File: src/rtl/serial_add_pkg.sv
// Shared types and helpers for the bit-serial add/subtract sequencer.
package serial_add_pkg;

    typedef logic [1:0] state_t;

    localparam state_t ST_IDLE = 2'd0;
    localparam state_t ST_RUN  = 2'd1;
    localparam state_t ST_DONE = 2'd2;

    // Counter must be able to hold 0..WIDTH.
    function automatic int unsigned cnt_width(input int unsigned w);
        return $clog2(w + 1);
    endfunction

endpackage

File: src/rtl/serial_add_ctrl_if.sv
// Operand/result handshake bundle between a command source and the serial adder.
interface serial_add_ctrl_if #(
    parameter int unsigned WIDTH = 8
);
    logic             in_valid;
    logic             in_ready;
    logic [WIDTH-1:0] a;
    logic [WIDTH-1:0] b;
    logic             sub;
    logic             out_valid;
    logic             out_ready;
    logic [WIDTH-1:0] sum;
    logic             cout;
    logic             busy;

    modport master (
        output in_valid, a, b, sub, out_ready,
        input  in_ready, out_valid, sum, cout, busy
    );

    modport slave (
        input  in_valid, a, b, sub, out_ready,
        output in_ready, out_valid, sum, cout, busy
    );
endinterface

File: src/rtl/halfadder.sv
// Single-bit half adder cell.
module halfadder (
    input  logic a,
    input  logic b,
    output logic s,
    output logic c
);
    assign s = a ^ b;
    assign c = a & b;
endmodule

File: src/rtl/serial_add_ctrl.sv
// Bit-serial add/subtract: one full-adder slice (two half adders) walks the
// operands LSB-first, one bit per clock, behind valid/ready handshakes.
module serial_add_ctrl #(
    parameter int unsigned WIDTH = 8
) (
    input  logic            clk,
    input  logic            rst_n,
    serial_add_ctrl_if.slave bus
);
    import serial_add_pkg::*;

    localparam int unsigned CW = cnt_width(WIDTH);

    state_t           state_q, state_d;
    logic [WIDTH-1:0] a_q, a_d;
    logic [WIDTH-1:0] b_q, b_d;
    logic [WIDTH-1:0] sum_q, sum_d;
    logic [CW-1:0]    cnt_q, cnt_d;
    logic             carry_q, carry_d;

    logic s1, c1, bit_s, c2;

    halfadder ha1 (
        .a (a_q[0]),
        .b (b_q[0]),
        .s (s1),
        .c (c1)
    );

    halfadder ha2 (
        .a (s1),
        .b (carry_q),
        .s (bit_s),
        .c (c2)
    );

    always_comb begin
        state_d = state_q;
        a_d     = a_q;
        b_d     = b_q;
        sum_d   = sum_q;
        cnt_d   = cnt_q;
        carry_d = carry_q;
        case (state_q)
            ST_IDLE: begin
                if (bus.in_valid) begin
                    // Subtract as a + ~b + 1: the +1 enters as the initial carry.
                    a_d     = bus.a;
                    b_d     = bus.sub ? ~bus.b : bus.b;
                    carry_d = bus.sub;
                    cnt_d   = '0;
                    sum_d   = '0;
                    state_d = ST_RUN;
                end
            end
            ST_RUN: begin
                carry_d          = c1 | c2;
                sum_d            = sum_q >> 1;
                sum_d[WIDTH-1]   = bit_s;
                a_d              = a_q >> 1;
                b_d              = b_q >> 1;
                cnt_d            = cnt_q + CW'(1);
                if (cnt_q == CW'(WIDTH - 1)) begin
                    state_d = ST_DONE;
                end
            end
            ST_DONE: begin
                if (bus.out_ready) begin
                    state_d = ST_IDLE;
                end
            end
            default: state_d = ST_IDLE;
        endcase
    end

    always_ff @(posedge clk or negedge rst_n) begin
        if (!rst_n) begin
            state_q <= ST_IDLE;
            a_q     <= '0;
            b_q     <= '0;
            sum_q   <= '0;
            cnt_q   <= '0;
            carry_q <= 1'b0;
        end else begin
            state_q <= state_d;
            a_q     <= a_d;
            b_q     <= b_d;
            sum_q   <= sum_d;
            cnt_q   <= cnt_d;
            carry_q <= carry_d;
        end
    end

    assign bus.in_ready  = (state_q == ST_IDLE);
    assign bus.out_valid = (state_q == ST_DONE);
    assign bus.busy      = (state_q != ST_IDLE);
    assign bus.sum       = sum_q;
    assign bus.cout      = carry_q;

endmodule

File: src/flat_wrapper.sv
// flat-port wrapper written by rule: the top's interface ports become plain ports
module serial_add_ctrl_flat import serial_add_pkg::*;
#(
    parameter int unsigned WIDTH = 8
)
  (clk, rst_n, bus_in_valid, bus_a, bus_b, bus_sub, bus_out_ready, bus_in_ready, bus_out_valid, bus_sum, bus_cout, bus_busy);
  serial_add_ctrl_if #(.WIDTH(WIDTH)) bus_i ();
  input  logic clk;
  input  logic rst_n;
  input wire logic [$bits(bus_i.in_valid)-1:0] bus_in_valid;
  input wire logic [$bits(bus_i.a)-1:0] bus_a;
  input wire logic [$bits(bus_i.b)-1:0] bus_b;
  input wire logic [$bits(bus_i.sub)-1:0] bus_sub;
  input wire logic [$bits(bus_i.out_ready)-1:0] bus_out_ready;
  output wire logic [$bits(bus_i.in_ready)-1:0] bus_in_ready;
  output wire logic [$bits(bus_i.out_valid)-1:0] bus_out_valid;
  output wire logic [$bits(bus_i.sum)-1:0] bus_sum;
  output wire logic [$bits(bus_i.cout)-1:0] bus_cout;
  output wire logic [$bits(bus_i.busy)-1:0] bus_busy;
  assign bus_i.in_valid = bus_in_valid;
  assign bus_i.a = bus_a;
  assign bus_i.b = bus_b;
  assign bus_i.sub = bus_sub;
  assign bus_i.out_ready = bus_out_ready;
  assign bus_in_ready = bus_i.in_ready;
  assign bus_out_valid = bus_i.out_valid;
  assign bus_sum = bus_i.sum;
  assign bus_cout = bus_i.cout;
  assign bus_busy = bus_i.busy;
  serial_add_ctrl #(.WIDTH(WIDTH)) u_core (.clk(clk), .rst_n(rst_n), .bus(bus_i));
endmodule
File: config.mk
export PLATFORM = asap7
export DESIGN_NAME = serial_add_ctrl_flat
export DESIGN_NICKNAME = d
export VERILOG_FILES = /design/src/rtl/serial_add_pkg.sv /design/src/rtl/serial_add_ctrl_if.sv /design/src/rtl/halfadder.sv /design/src/rtl/serial_add_ctrl.sv /design/src/flat_wrapper.sv
export SDC_FILE = /design/constraint.sdc
export NUM_CORES = 1
export LEC_CHECK = 0
export ABC_AREA = 1
export BUFFER_PORTS_ARGS = -buffer_cell BUFx2_ASAP7_75t_R
export CAP_MARGIN = 10
export CORE_MARGIN = 1.2
export CORE_UTILIZATION = 40
export CORNER = TC
export CTS_BUF_LIST = BUFx4_ASAP7_75t_R BUFx8_ASAP7_75t_R
export DETAILED_ROUTE_END_ITERATION = 10
export SETUP_SLACK_MARGIN = 10.0
export SLEW_MARGIN = 20
export SYNTH_ARGS = -nofsm -noshare
export SYNTH_HDL_FRONTEND = slang
export SYNTH_SLANG_ARGS = --single-unit
File: constraint.sdc
# times in ps, capacitances in fF
create_clock -name clk -period 490 [get_ports clk]
set_input_delay 24.5 -clock clk [delete_from_list [all_inputs] [get_ports clk]]
set_output_delay 24.5 -clock clk [all_outputs]
set_load 2 [all_outputs]
==> impl_results.md <==
* Run status: completed
* Maximum clock frequency at approximately 3600 MHz
* First element of the critical path: u_core.state_q[1]
* Area of the placeable core at 62.2 um^2
* Area occupied by multi-input gates at 12.0 um^2
* Part of the total power dissipated in sequential elements at 0.354
* Drt total wl at 440 um
* Leading post-synthesis cells by instance count: DFFASRHQNx1 (31), NAND2x1 (23), OAI21x1 (16), INVx1 (15), AOI21x1 (12)
* Slew Limit Fails at 0
* Vias after detailed routing at 1689
* Switching part of the total at 0.411
* Layout Skew at 2.99 ps
* Global-route total usage across every layer at 0.0554
* Starting density of the core at 0.411
* Number of clock sinks at 31
* Final worst path period need at 275 ps
* Width of the die at 10.4 um
* Async set-reset flop share out of synthesis at 1.00
* Launching element type of the critical path: register
* Number of fill cells at 381
* Signal arrival time at the worst endpoint at about 310 ps
* Net switching component of the power at 0.166 mW
* Largest net degree at the start of global routing at 32
* Most frequent cell after synthesis: DFFASRHQNx1
* Peak supply drop at 2.09 mV
* Worst-path fanout max at 21
* Die footprint at ~110 um^2
* Clk network pwr share at 0.132
* Number of global-route vias before repair at 1733
* Worst Setup End Kind: register
* Diode count at 0
* Height of the die at 10.4 um
* Pwr/cell area at 13000 nW/um^2
* Worst slew margin relative to its limit at 0.562
* Final layout net count at 259
* Final design area excluding fillers at 31.2 um^2
* Count of final hold-check violations at 0
* Sequential Area at 11.8 um^2
* WP data required at between 500 and 600 ps
* Number of top-level pins at 33
* Sum of net half-perimeters after detailed placement at 314 um
* Instance area after placement at 30.2 um^2
* Startpoint of the lowest-slack register-to-register path: u_core.state_q[1]
* CTS tree: done
* P_int at between 0.2 and 0.25 mW
* Top area cells in the synthesized netlist: DFFASRHQNx1 (46%), NAND2x1 (7.9%), OAI21x1 (7.3%), AOI21x1 (5.5%), XOR2x2 (5.0%)
* RSZ-0062 raised after global routing: no
* Post-CTS setup repair buffer count at 0
* Number of warnings issued by yosys at 1
* Slew @ Worst Pin at around 140 ps
* Count of maximum capacitance violations at 0
* Sequential-to-total area share from yosys stat at 0.460
* Average cell area after synthesis at approximately 0.15 um^2
* Pre-antenna DRT Iters at 2
* Clock buffers created by TritonCTS at 5
* Routability Congestion at 0.514
* Port bufs at 32
* CP Class: register to register
* Netlist area before placement at between 20 and 30 um^2
* Routed length per placed instance at 1.49 um
* Library cell used as clock root buffer: BUFx4
* Detail Route Antenna Nets at 0
* GRT overflow at 0
* Max Root-Sink Buffers at 2
* Final setup violation count at 0
* Vias per Instance at 5.71
* Share of Yosys cell area claimed by the top area cell type at 0.460
* Reported leakage power at 19.8 nW
* Ratio of cells with drive above 1 in the final layout at 0.303
* Count of cell types in the netlist at 25
* Leading register cell type out of synthesis: DFFASRHQNx1
* Register bit total from synthesis at 31
* Clock latency of the later-clocked register in the worst-skew pair at roughly 54 ps
* Share of total power in combinational logic at 0.514
* Row count at 29
* Hold slack at 3.71 ps
* Clock transition at the register clock pins on the worst setup and hold paths after CTS at 21 ps
* Cell accounting for the most synthesized area: DFFASRHQNx1
* DRC viols at 0
* Number of instances in the synthesized netlist at 173
* H-Tree Level Count at 2
* Final cycle utilization of the critical path at 0.562
* Fin Setup TNS at 0 ps
* First-pass GRT wire length at 780 um
* Area growth from synthesis to final layout at 22.1%
* Class of the tightest hold or removal check: primary input to async pin
* Number of design-rule violations left by the first detailed-router iteration at 56
==> critical path, stage by stage, from the launching register on <==
cell         delay (ps)
DFFASRHQNx1          56
BUFx3                39
INVx2                21
AOI21x1              57
BUFx6f               47
OAI21x1              17
OAI21x1              15
==> cell families after synthesis <==
kind of cell / count (synthesis) / share of synthesized area
compound gates: 49 / 0.215
xor+xnor: 8 / 0.0502
fa+ha+maj: 1 / 0.00799
buf+inv: 27 / 0.0685
flops: 31 / 0.460
other cells: 1 / 0.00171
simple gates: 56 / 0.197
==> area by class of cell <==
type / instances / area share
Multi-Input combinational cell: 114 / 0.385
Sequential cell: 31 / 0.377
Timing Repair Buffer: 37 / 0.0893
Tap cell: 58 / 0.0542
Tie cell: 31 / 0.0435
Inverter: 17 / 0.0252
Clock buffer: 6 / 0.0220
Clock inverter: 2 / 0.00421
==> per-stage QoR <==
stage	cells	setup slack (ps)	utilization	power [mW]
after floorplan	203	281	-	0.328
after CTS	296	214	0.502	0.408
after global placement	285	215	0.485	0.353
after global routing	296	204	0.502	0.424
final	296	215	0.502	0.404
after detailed placement	285	212	0.485	0.354
==> power groups by stage <==
stage / clock, mW / combinational (mW) / sequential [mW]
2_1_floorplan: 0 / 0.186 / 0.142
3_3_place_gp: 0 / 0.208 / 0.145
3_5_place_dp: 0 / 0.209 / 0.145
4_1_cts: 0.0544 / 0.210 / 0.143
5_1_grt: 0.0567 / 0.222 / 0.145
6_report: 0.0535 / 0.208 / 0.143
==> layer usage <==
metal,track usage,vias to the layer above,routed length [um]
M5,0.0217,0,21
M1,-,651,-
M6,0,0,0
M3,0.103,75,202
M2,0.123,942,184
M7,0,-,0
M4,0.0246,21,31
==> registers in the layout, indices dropped and copies added (netlist names) <==
signal	flops
u_core.cnt_q	4
u_core.b_q	8
u_core.bus.sum	8
u_core.state_q	2
u_core.a_q	8
u_core.bus.cout	1
==> final timing paths <==
path / end / slack, ps / depth (start not counted)
max in group asynchronous: u_core.a_q[4] / 453 / 2
worst max register to register: u_core.b_q[5] / 215 / 6
worst min-delay path: u_core.bus.sum[0] / 4 / 2
worst max-delay path: u_core.b_q[5] / 215 / 6
min in group clk: u_core.a_q[3] / 6 / 4
worst min register to register: u_core.bus.sum[7] / 57 / 1
==> cell usage in the layout (no fill, tap or decap), types with 8 or more instances in the layout <==
| master | instances |
|---|---|
| BUFx2 | 35 |
| DFFASRHQNx1 | 31 |
| TIEHIx1 | 31 |
| NAND2x1 | 23 |
| OAI21x1 | 16 |
| INVx1 | 15 |
| AOI21x1 | 12 |
| AO21x1 | 11 |
| AND2x2 | 9 |
| NOR2x1 | 9 |
| XOR2x2 | 8 |
==> repair_timing <==
| item | CTS | global route |
|---|---|---|
| hold buffers | 3 | 0 |
| gates resized for setup | 0 | 0 |
| hold endpoints to repair | 33 | 0 |
Power figures use the tool's default switching activity.
